## config.mk

```make
export PLATFORM = asap7
export DESIGN_NAME = mult_div_unit
export DESIGN_NICKNAME = d
export VERILOG_FILES = /design/src/rtl/mult_div_unit.sv
export SDC_FILE = /design/constraint.sdc
export NUM_CORES = 1
export LEC_CHECK = 0
export ABC_AREA = 1
export BUFFER_PORTS_ARGS = -buffer_cell BUFx2_ASAP7_75t_R
export CORE_MARGIN = 1
export CORE_UTILIZATION = 64
export CORNER = WC
export CTS_BUF_LIST = BUFx8_ASAP7_75t_R
export DETAILED_ROUTE_END_ITERATION = 8
export PLACE_DENSITY = 0.88
export SYNTH_ARGS = -nofsm -noshare
export SYNTH_HDL_FRONTEND = slang
export SYNTH_SLANG_ARGS = --single-unit
```

## constraint.sdc

```tcl
# times in ps, capacitances in fF
create_clock -name Clk -period 650 [get_ports Clk]
set_input_delay 65 -clock Clk [delete_from_list [all_inputs] [get_ports Clk]]
set_output_delay 65 -clock Clk [all_outputs]
set_load 0.5 [all_outputs]
```

## src/rtl/mult_div_unit.sv

```systemverilog
// Iterative HI/LO multiply/divide unit: 32-step shift-add multiply and restoring
// divide on operand magnitudes, with a single sign fix-up cycle before HI/LO load.
//
// state | meaning
// IDLE  | waiting for Start; MTHI/MTLO write HI/LO directly here
// CALC  | one shift-add or shift-subtract step per cycle, ITER cycles
// FIX   | sign fix-up, load HI/LO, pulse Done on the following cycle
module mult_div_unit #(
   parameter int WIDTH = 32,
   parameter int ITER  = 32
) (
   input  logic             Clk,
   input  logic             Clr_n,
   input  logic             Start,
   input  logic [2:0]       Op,
   input  logic [WIDTH-1:0] dataRS,
   input  logic [WIDTH-1:0] dataRT,
   output logic [WIDTH-1:0] HI,
   output logic [WIDTH-1:0] LO,
   output logic             Busy,
   output logic             Done
);

   localparam int CNT_W = (ITER > 1) ? $clog2(ITER) : 1;
   localparam logic [CNT_W-1:0] CNT_LOAD = CNT_W'(ITER - 1);

   typedef enum logic [1:0] {
      S_IDLE,
      S_CALC,
      S_FIX
   } state_t;

   state_t state, state_nxt;

   logic                 is_div;
   logic                 sign_a;
   logic                 sign_b;
   logic [WIDTH-1:0]     b_mag;
   logic [2*WIDTH-1:0]   acc;
   logic [CNT_W-1:0]     cnt;

   logic                 req_md;
   logic                 req_signed;
   logic                 in_sign_a;
   logic                 in_sign_b;
   logic [WIDTH-1:0]     in_mag_a;
   logic [WIDTH-1:0]     in_mag_b;

   logic [WIDTH:0]       mul_sum;
   logic [2*WIDTH-1:0]   mul_next;
   logic [WIDTH:0]       div_rem_sh;
   logic [WIDTH+1:0]     div_diff;
   logic [2*WIDTH-1:0]   div_next;

   logic [2*WIDTH-1:0]   mul_res;
   logic [WIDTH-1:0]     quo;
   logic [WIDTH-1:0]     rem;
   logic                 div_zero;
   logic [WIDTH-1:0]     fix_hi;
   logic [WIDTH-1:0]     fix_lo;

   assign Busy = (state != S_IDLE);

   // Operand capture: signed ops (Op[0]=0) take magnitudes and keep the sign bits.
   always_comb begin
      req_md     = Start && !Op[2];
      req_signed = !Op[0];
      in_sign_a  = req_signed && dataRS[WIDTH-1];
      in_sign_b  = req_signed && dataRT[WIDTH-1];
      in_mag_a   = in_sign_a ? -dataRS : dataRS;
      in_mag_b   = in_sign_b ? -dataRT : dataRT;
   end

   // One iteration of each algorithm; acc = {upper, lower} halves.
   always_comb begin
      mul_sum    = {1'b0, acc[2*WIDTH-1:WIDTH]} + (acc[0] ? {1'b0, b_mag} : '0);
      mul_next   = {mul_sum, acc[WIDTH-1:1]};
      div_rem_sh = acc[2*WIDTH-1:WIDTH-1];
      div_diff   = {1'b0, div_rem_sh} - {2'b00, b_mag};
      if (div_diff[WIDTH+1])
         div_next = {div_rem_sh[WIDTH-1:0], acc[WIDTH-2:0], 1'b0};
      else
         div_next = {div_diff[WIDTH-1:0], acc[WIDTH-2:0], 1'b1};
   end

   // With a zero divisor every restoring step succeeds, so the remainder ends up
   // as the dividend magnitude; re-applying sign A recovers the raw dataRS.
   always_comb begin
      mul_res  = (sign_a ^ sign_b) ? -acc : acc;
      quo      = acc[WIDTH-1:0];
      rem      = acc[2*WIDTH-1:WIDTH];
      div_zero = (b_mag == '0);
      fix_hi   = sign_a ? -rem : rem;
      if (div_zero)
         fix_lo = '1;
      else
         fix_lo = (sign_a ^ sign_b) ? -quo : quo;
   end

   always_ff @(posedge Clk or negedge Clr_n) begin
      if (!Clr_n)
         state <= S_IDLE;
      else
         state <= state_nxt;
   end

   always_comb begin
      state_nxt = state;
      case (state)
         S_IDLE: if (req_md) state_nxt = S_CALC;
         S_CALC: if (cnt == '0) state_nxt = S_FIX;
         S_FIX:  state_nxt = S_IDLE;
         default: state_nxt = S_IDLE;
      endcase
   end

   always_ff @(posedge Clk or negedge Clr_n) begin
      if (!Clr_n) begin
         HI     <= '0;
         LO     <= '0;
         Done   <= 1'b0;
         is_div <= 1'b0;
         sign_a <= 1'b0;
         sign_b <= 1'b0;
         b_mag  <= '0;
         acc    <= '0;
         cnt    <= '0;
      end else begin
         Done <= 1'b0;
         case (state)
            S_IDLE: begin
               if (req_md) begin
                  is_div <= Op[1];
                  sign_a <= in_sign_a;
                  sign_b <= in_sign_b;
                  b_mag  <= in_mag_b;
                  acc    <= {{WIDTH{1'b0}}, in_mag_a};
                  cnt    <= CNT_LOAD;
               end else if (Start && (Op[2:1] == 2'b10)) begin
                  if (Op[0])
                     LO <= dataRS;
                  else
                     HI <= dataRS;
               end
            end
            S_CALC: begin
               acc <= is_div ? div_next : mul_next;
               cnt <= cnt - 1'b1;
            end
            S_FIX: begin
               if (is_div) begin
                  HI <= fix_hi;
                  LO <= fix_lo;
               end else begin
                  HI <= mul_res[2*WIDTH-1:WIDTH];
                  LO <= mul_res[WIDTH-1:0];
               end
               Done <= 1'b1;
            end
            default: ;
         endcase
      end
   end

endmodule

```

# == Word-level counts from Yosys, hierarchy flattened ==
# Index checks and enable logic that the tools add are counted.
# word_totals
ff_bits,171
ramBits,0
latch_bits,0
output_inout_bits,66
rom_bits,0
mem_count,0
wordCells,72
in_bits,70
# op_classes
n_mux,27
mul,0
eq_ne,9
bitwise,1
shift,0
n_reduce_logical,17
n_div,0
addsub,8
magnitude_cmp,0
# op_table
op,count
32-bit two-way mux,14
64-bit two-way mux,4
32-bit negator,4
32-bit case mux with 2 select lines,2
64-bit case mux with 2 select lines,1
64-bit negator,1
33-bit by 32-bit subtractor with 34-bit output,1
32-bit by 32-bit adder with 33-bit output,1
32-bit logical NOT,1
2-bit != test (second input constant),6
5-bit case mux with 2 select lines,1
4-bit AND reduction,2
2-bit AND reduction,3
2-bit nonzero test,3
5-bit logical NOT,1
5-bit two-way mux,1
5-bit by 1-bit subtractor with 5-bit output (second input constant),1
2-bit equality test (second input constant),2
1-bit logical AND,4
2-bit two-way mux,2
2-bit case mux with 2 select lines,1
2-bit by 1-bit equality test with 1-bit output (second input constant),1
1-bit logical NOT,2
2-bit logical NOT,1
2 further kinds,2

# == Longest topological paths before layout ==
# Gate-level depths: netlist of run 1.
# depth
ltp_word,5
mapped_depth,16

# == Worst setup path after synthesis of run 1 ==
# OpenSTA, ideal clock, no wires.
# synth_timing
path_type,reg-to-reg
startpoint,register acc[0]
endpoint,register acc[51]
setup_ps,35.8
synth_period_minus_slack_ps,610.2
path_stages_with_launch,16
path_slack_ps,39.8
n_path_buf,2
arrival_time_ps,574.4
cell_sequence,DFFASRHQNx1 BUFx12f BUFx12f NOR2x2 NAND2x2 FAx1 NAND2x1 AOI21x1 NAND2x1 NAND2x1 AOI21x1 OAI21x1 OAI21x1 NOR2x1 OAI21x1 NAND2x2
# synth_between
elab_chain_cells,4
# synth_lines
item,line_no,source
"start, declared",39,logic [2*WIDTH-1:0] acc;
"start signal, assigned",137,"acc <= {{WIDTH{1'b0}}, in_mag_a};"
"start signal, assigned",147,acc <= is_div ? div_next : mul_next;
32-bit two-way mux,76,"mul_sum = {1'b0, acc[2*WIDTH-1:WIDTH]} + (acc[0] ? {1'b0, b_mag} : '0);"
32-bit by 32-bit adder with 33-bit output,76,
64-bit two-way mux,147,
64-bit case mux with 2 select lines,130,case (state)
# No other way between the ends.
# A chain may end at the register's enable or synchronous reset.

# == Final worst setup path of run 1 ==
# layout_timing
startpoint,register acc[0]
endpoint,register acc[60]
# The elaborated chain is that of the path after synthesis.

==> reports/metrics.yaml, run 1 <==
core_area_um2: 484
pin_count: 136
drive_gt1_share_pct: 24.6
cts_tree: "built"
clock_path_buffers: 2
crit_path_top_delay_cell: "DFFASRHQNx1"
maxCapViolCount: 0
ys.flop_type: "DFFASRHQNx1"
violations: "max-slew violations"
dp.cells: 3243
numCtsBuffers: 17
cts_max_level: 4
final_nets: 3187
slew_violations: 4
setup_viol: 0
async_flop_share_pct: 100
syn_inst: 2808
synth.largest_area_cell: "DFFASRHQNx1"
p_int_mw: 1.63
path_max_fanout: 16
syn_avg_cell_area_um2: 0.112
crit_path_cell_trace: "BUFx6f, BUFx10, BUFx3, OA21x2, NOR2x1, NAND2x1, NOR2x1, AOI21x1, NAND3x1, OAI21x1, AND2x2, NOR2x1, NOR2x1, OAI21x1"
final_cells: 3289
pre_cts_slack_ps: 17.0
grt_pass1_wl_um: 12800
grt_overflow: 0
worstSetupEndpointType: "register"
final-seq-area_um2: 64.8
power_mw: 3.56
finalHoldViolCount: 0
place.port_buffers: 135
synth.ff_latch_count: 171
synth_warnings: 1
clk_pin_slew_ps: 29
dp_hpwl_um: 6910
die_w_um: 24.2
combPwrFrac_pct: 78.2
pwr-share-clk_pct: 5.2
ys_top_cells_by_area: "DFFASRHQNx1 (21%), OAI21x1 (10%), AOI21x1 (9.0%), NOR2x1 (8.6%), NAND2x1 (7.8%)"
synth_area_um2: 315
wl_per_cell_um: 2.59
cts.sinks: 171
p_sw_mw: 1.92
final_common_cell: "INVx1"
crit_top_cell: "NOR2x1"
grt_max_degree: 83
routabilityCongestion: 0.661
finClkSkew_ps: 7.60
drt_first_pass_iters: 6
synthToLayoutAreaGrowth_pct: 7.84
grt_pass1_vias: 23814
critPathKind: "register to register"
tightest_slew_ps: 320
drt_iter0_markers: 581
postPlaceCellArea_um2: 334
required_ps: 717
fmaxAchievable_mhz: 1560
power.leakage_nw: 3320
nFillCells: 2368
ir_drop_uv: 4490
multi_input_area_um2: 218
wl_um: 8530
arrival_ps: 708
dieArea_um2: 586
seq_power_share_pct: 16.6
post-route-cell-area_um2: 340
synth-seq-area-share_pct: 20.6
period_minus_slack_ps: 641
via_count: 26400
hp-class: "input pin to register"
slew-limit-headroom_pct: -0.131
status: "complete, but fails checks"
ctsRootBufferMaster: "BUFx8"
drcViolationCount: 0
die_h_um: 24.2
vias_per_cell: 8.03
setup_ws_ps: 8.66
layout_common_cells: "INVx1 (365), NOR2x1 (309), NAND2x1 (278)"
rows: 81
power.density_mw_per_mm2: 10500
slowest_delay_ps: 104
timing.final.crit_share_pct: 98.7
switching_share_pct: 54.0
num_antenna_cells: 0
start_util_pct: 65.1
synth_cell_types: 41
grt_use_total_pct: 17.5
cp-start-kind: "register"
ant_nets: 0
synth_top_cell_area_share_pct: 20.6
clk_latency_ps: 102
[metrics by stage]
step | hold slack, ps | TNS (ps) | utilization [%]
6_report | 12.8 | 0 | 70.3
5_1_grt | 4.73 | -0.834 | 70.3
4_1_cts | 1.80 | 0 | 70.0
3_5_place_dp | 84.3 | 0 | 68.9
3_3_place_gp | 82.1 | 0 | 68.9
2_1_floorplan | 36.8 | 0 | -
[layout make-up]
| type | instances | area share (%) |
|---|---|---|
| Tap cell | 162 | 1.39 |
| Clock buffer | 17 | 0.874 |
| Multi-Input combinational cell | 2074 | 64.2 |
| Tie cell | 171 | 2.20 |
| Inverter | 398 | 5.29 |
| Sequential cell | 171 | 19.1 |
| Clock inverter | 14 | 0.591 |
| Timing Repair Buffer | 282 | 6.40 |
[cell usage after synthesis (23+ instances only)]
cell,n
INVx1,372
NAND3x1,35
AND2x2,122
AO21x1,274
BUFx2,102
OR3x1,32
AOI22x1,49
NOR2x1,311
AND4x1,30
NAND2x1,282
BUFx3,27
AND3x1,72
INVx2,23
OAI21x1,277
AOI21x1,244
XOR2x2,84
DFFASRHQNx1,171
OA21x2,126
[critical path, delay by kind of cell, from the launching register on]
family	cells	cell delay, ps
buffers and inverters	3	144
and+or+nand+nor	7	225
DFF	1	104
AOI/OAI and AO/OA	4	123
[repair_timing]
action,CTS,global route
hold buffers,5,1
gates resized for setup,0,9
hold endpoints to repair,54,1
setup buffers,0,9
setup endpoints to repair,0,10
[final timing paths]
| kind | depth (start not counted) | slack, ps | start | endpoint |
|---|---|---|---|---|
| hold / removal | 3 | 13 | dataRS[20] | acc[20]$_DFFE_PN0P_ |
| setup reg to reg | 14 | 9 | acc[0]$_DFFE_PN0P_ | acc[60]$_DFFE_PN0P_ |
| min in group asynchronous | 3 | 17 | Clr_n | HI[11]$_DFFE_PN0P_ |
| max in group asynchronous | 4 | 443 | Clr_n | b_mag[18]$_DFFE_PN0P_ |
| hold reg to reg | 1 | 84 | LO[0]$_DFFE_PN0P_ | LO[0]$_DFFE_PN0P_ |
| setup / recovery | 14 | 9 | acc[0]$_DFFE_PN0P_ | acc[60]$_DFFE_PN0P_ |
[cells by family (layout without fill, tap and decap cells)]
family / count (synthesis) / count (layout) / synth area share (%)
AOI/OAI and AO/OA: 982 / 982 / 33.8
DFF: 171 / 171 / 20.6
xor gates and xnor gates: 110 / 110 / 5.61
buffers and inverters: 562 / 711 / 10.3
adders and majority gates: 6 / 6 / 0.296
and+or+nand+nor: 976 / 976 / 29.4
other: 1 / 171 / 0.0139
[state kept, by name, indices dropped and copies added (netlist names)]
signal	cells
sign_a	1
state	2
LO	32
acc	64
is_div	1
cnt	5
b_mag	32
Done	1
HI	32
sign_b	1
[per-layer routing]
layer / wire [um] / vias to the layer above / part of all wire (%) / track usage [%]
M7: 0 / - / 0 / 0
M6: 1 / 0 / 0.012 / 0
M1: - / 9615 / - / -
M5: 467 / 6 / 5.5 / 6.30
M4: 1320 / 286 / 16 / 5.06
M2: 2470 / 14133 / 29 / 37.5
M3: 4260 / 2360 / 50 / 36.6
[power groups by stage]
stage / Combinational [mW] / Sequential (mW) / Clock, mW
after detailed placement: 2.71 / 0.597 / 0
after global routing: 2.88 / 0.598 / 0.193
final: 2.78 / 0.592 / 0.184
after global placement: 2.66 / 0.593 / 0
after floorplan: 2.41 / 0.516 / 0
after CTS: 2.72 / 0.590 / 0.184
Note: power is estimated with default switching activity, not from simulation.
==> run 2: changes to the inputs <==
CORE_UTILIZATION = 45   (was 64)
PLACE_DENSITY = 0.67   (was 0.88)
SKIP_CTS_REPAIR_TIMING = 1   (was unset)
==> reports/metrics.yaml, run 2 (synthesis results as in run 1) <==
status: "finished, final reports clean"
drcViolationCount: 0
final_nets: 3199
start_util_pct: 45.6
pin_count: 136
period_minus_slack_ps: 637
die_h_um: 28.5
fmaxAchievable_mhz: 1570
rr_startpoint: "acc[0]$_DFFE_PN0P_"
grt_pass1_vias: 23217
wl_um: 9120
power.leakage_nw: 3340
cts.sinks: 171
drive_gt1_share_pct: 24.8
slew-limit-headroom_pct: 20.9
crit_family: "simple AND/OR/NAND/NOR gates"
grt_use_total_pct: 13.5
power_mw: 3.58
numCtsBuffers: 17
crit_path_cell_trace: "BUFx3, BUFx5, NOR2x1, NOR2x1, NOR2x1, NAND2x1, NOR2x1, INVx1, OR2x2, AOI21x1, NOR2x1, AND2x2, NOR2x1, OAI21x1, NAND2x2"
largest_reg_flops: 64
slew_violations: 0
required_ps: 719
via_count: 26235
finClkSkew_ps: 8.22
cp-start-kind: "register"
clk_pin_slew_ps: 31
power.density_mw_per_mm2: 10400
dieArea_um2: 811
ant_nets: 0
cp.depth: 15
num_antenna_cells: 0
drt_first_pass_iters: 4
clk_latency_ps: 103
place.port_buffers: 135
holdWs_ps: 1.88
grt_pass1_wl_um: 13300
grt_overflow: 0
ctsRootBufferMaster: "BUFx8"
worstSetupEndpointType: "register"
finalHoldViolCount: 0
cts_tree: "built"
tightest_slew_ps: 253
timing.final.crit_share_pct: 98.0
rsz0062_at_grt: "true"
crit_buf_inv: 3
hp-class: "input pin to async pin"
critPathKind: "register to register"
vias_per_cell: 7.75
crit_path_top_delay_cell: "DFFASRHQNx1"
path_max_fanout: 19
die_w_um: 28.5
arrival_ps: 706
final_common_cell: "INVx1"
rows: 97
cts_max_level: 4
layout_common_cells: "INVx1 (367), NOR2x1 (308), NAND2x1 (281)"
wl_per_cell_um: 2.70
synthToLayoutAreaGrowth_pct: 8.86
maxCapViolCount: 0
rr_endpoint: "acc[53]$_DFFE_PN0P_"
core_area_um2: 692
routabilityCongestion: 0.646
largest_register: "acc"
setup_viol: 0
ir_drop_uv: 3710
crit_top_cell: "NOR2x1"
drt_iter0_markers: 428
slowest_delay_ps: 97
reg2regPathDepth: 15
clock_path_buffers: 2
r2r_setup_slack_ps: 13
grt_max_degree: 70
dp_hpwl_um: 7470
run 2: cell count changes in the layout (fill, tap and decap cells not counted), moves of 2 or more:
cell,change
INVx1,+2
BUFx3,+12
NAND2x2,-3
INVx3,-3
INVx2,+2
NAND2x1,+3
run 2: cell type report:
cell class              instances  area [um2]
clock buffers                  18        3.15
clock inverters                14        1.60
fillers                      3711         348
inverters                     398        18.0
multi-input cells            2074         218
flip-flops and latches        171        64.8
well taps                     243        7.09
tie cells                     171        7.48
repair buffers                294        22.8
run 2: worst max path at each step:
stage	endpoint	startpoint
2_1_floorplan	acc[51]$_DFFE_PN0P_	acc[0]$_DFFE_PN0P_
3_3_place_gp	acc[53]$_DFFE_PN0P_	acc[0]$_DFFE_PN0P_
4_1_cts	acc[53]$_DFFE_PN0P_	acc[0]$_DFFE_PN0P_
3_5_place_dp	acc[53]$_DFFE_PN0P_	acc[0]$_DFFE_PN0P_
5_1_grt	acc[53]$_DFFE_PN0P_	acc[0]$_DFFE_PN0P_
6_report	acc[53]$_DFFE_PN0P_	acc[0]$_DFFE_PN0P_
run 2: per-stage QoR:
stage | worst slack [ps] | cell area (um2) | cells | setup TNS, ps | util (%)
4_1_cts | -13.8 | 342 | 3368 | -18.3 | 49.4
5_1_grt | -5.06 | 343 | 3383 | -6.51 | 49.6
3_5_place_dp | -8.86 | 337 | 3336 | -9.62 | 48.7
6_report | 13.1 | 343 | 3383 | 0 | 49.6
2_1_floorplan | 39.8 | 323 | 2978 | 0 | -
3_3_place_gp | -5.98 | 337 | 3336 | -5.98 | 48.7
run 2: report_power, final:
group	internal (mW)	leakage, nW	switching, mW	total [mW]
Combinational	1.13	2830	1.67	2.80
Clock	0.0817	77.8	0.103	0.185
Sequential	0.434	433	0.156	0.591
Total	1.64	3340	1.93	3.58
run 2: worst register-to-register path: stages (launching register included):
cell and delay [ps]:
DFFASRHQNx1 97, BUFx3 44, BUFx5 58, NOR2x1 45, NOR2x1 27, NOR2x1 37, NAND2x1 35, NOR2x1 31
INVx1 25, OR2x2 41, AOI21x1 31, NOR2x1 30, AND2x2 37, NOR2x1 20, OAI21x1 23, NAND2x2 24
run 2: metal layers:
layer  part of all wire [%]  wire length, um  global-route usage, %  vias up
M1                        -                -                      -     9641
M2                       35             3150                   31.0    14557
M3                       49             4510                   27.6     1864
M4                       12             1090                   2.84      173
M5                      4.1              375                   3.99        0
M6                        0                0                      0        0
M7                        0                0                      0        -
==> run 3: changes to the inputs <==
CORE_UTILIZATION = 61   (was 45)
PLACE_DENSITY = 0.85   (was 0.67)
==> reports/metrics.yaml, run 3 (synthesis results as in run 1) <==
ant_nets: 0
clk_latency_ps: 103
m4WireLength_um: 1280
p_sw_mw: 1.91
switching_share_pct: 53.8
start_util_pct: 62.1
tightest_slew_ps: 308
rsz0062_at_grt: "false"
setup_tns_ps: 0
slew-limit-headroom_pct: 3.90
required_ps: 719
grt_use_m2_pct: 35.6
finalHoldViolCount: 0
power_mw: 3.56
wl_per_cell_um: 2.57
timing.final.crit_share_pct: 97.5
utilization_pct: 67.1
grt_pass1_vias: 23582
p_int_mw: 1.64
clock_path_buffers: 2
wl_m2_um: 2490
status: "finished, final reports clean"
numCtsBuffers: 17
power.leakage_nw: 3330
hp-class: "input pin to register"
pin_count: 136
grt_use_total_pct: 16.6
cts.sinks: 171
final_common_cell: "INVx1"
die_h_um: 24.7
core_area_um2: 508
slew_violations: 0
num_antenna_cells: 0
holdWs_ps: 9.64
die_w_um: 24.7
place.port_buffers: 135
grt_max_degree: 88
critPathKind: "register to register"
cts_max_level: 4
largest_register: "acc"
slowest_delay_ps: 112
crit_path_top_delay_cell: "DFFASRHQNx1"
dp_hpwl_um: 6970
gr-usage-m4_pct: 4.69
drt_first_pass_iters: 6
postPlaceCellArea_um2: 335
seq_power_share_pct: 16.6
wl_um: 8470
largest_reg_flops: 64
drt_iter0_markers: 488
arrival_ps: 703
cts_tree: "built"
grt_pass1_wl_um: 12700
pwr-share-clk_pct: 5.4
final_nets: 3189
cp-start-kind: "register"
fmaxAchievable_mhz: 1580
clk_pin_slew_ps: 33
wl_m3_um: 4260
drcViolationCount: 0
layout_common_cells: "INVx1 (366), NOR2x1 (311), NAND2x1 (281)"
setup_viol: 0
path_max_fanout: 30
grt_overflow: 0
ir_drop_uv: 4150
power.density_mw_per_mm2: 10400
ctsRootBufferMaster: "BUFx8"
crit_path_cell_trace: "BUFx10, NOR2x1, NAND2x1, INVx1, NOR2x1, NAND2x1, NOR2x1, INVx1, OR2x2, AOI21x1, NOR2x1, AND2x2, NOR2x1, OAI21x1, NAND2x2"
period_minus_slack_ps: 633
crit_top_cell: "NOR2x1"
synthToLayoutAreaGrowth_pct: 8.08
busiest_layer: "M2"
routabilityCongestion: 0.636
combPwrFrac_pct: 78.0
drive_gt1_share_pct: 24.4
rows: 83
post-route-cell-area_um2: 341
dieArea_um2: 612
maxCapViolCount: 0
via_count: 26196
use_m3_pct: 34.9
finClkSkew_ps: 9.31
vias_per_cell: 7.95
worstSetupEndpointType: "register"
[run 3: layer usage]
metal,share of wire (%),vias up
M1,-,9621
M2,29,14026
M3,50,2266
M4,15,277
M5,5.0,6
M6,0.083,0
M7,0,-
[run 3: final cells by class]
class                   count  area [um2]
well taps                 166        4.84
repair buffers            284        22.0
inverters                 398        18.0
fillers                  2591         167
clock inverters            14        2.55
tie cells                 171        7.48
clock buffers              18        3.15
multi-input cells        2074         218
flip-flops and latches    171        64.8
[run 3: through the flow]
stage                     setup slack, ps  std cells
after global routing                 2.79       3296
after floorplan                      39.8       2978
after global placement               19.6       3258
after detailed placement             8.84       3258
final                                16.5       3296
after CTS                         -0.0717       3290
[run 3: power groups by stage]
| stage | Combinational [mW] | Sequential [mW] | Clock [mW] |
|---|---|---|---|
| detailed placement | 2.73 | 0.592 | 0 |
| global route | 2.88 | 0.596 | 0.202 |
| finish | 2.77 | 0.589 | 0.193 |
| global placement | 2.68 | 0.588 | 0 |
| floorplan | 2.41 | 0.516 | 0 |
| CTS | 2.74 | 0.585 | 0.193 |
[run 3: critical path: cells and delay by family (launching register included)]
kind	cells	cell delay (ps)
flip-flops	1	112
buffers and inverters	3	116
AND/OR/NAND/NOR	10	307
AO/OA/AOI/OAI	2	54
[run 3: final timing paths]
kind / startpoint / to / slack, ps / cells past startpoint
worst max-delay path: acc[0]$_DFFE_PN0P_ / acc[53]$_DFFE_PN0P_ / 17 / 15
worst min-delay path: dataRS[20] / acc[20]$_DFFE_PN0P_ / 10 / 3
worst max register to register: acc[0]$_DFFE_PN0P_ / acc[53]$_DFFE_PN0P_ / 17 / 15
worst min register to register: LO[20]$_DFFE_PN0P_ / LO[20]$_DFFE_PN0P_ / 83 / 1
max in group asynchronous: Clr_n / b_mag[24]$_DFFE_PN0P_ / 456 / 4
min in group asynchronous: Clr_n / Done$_DFF_PN0_ / 18 / 3
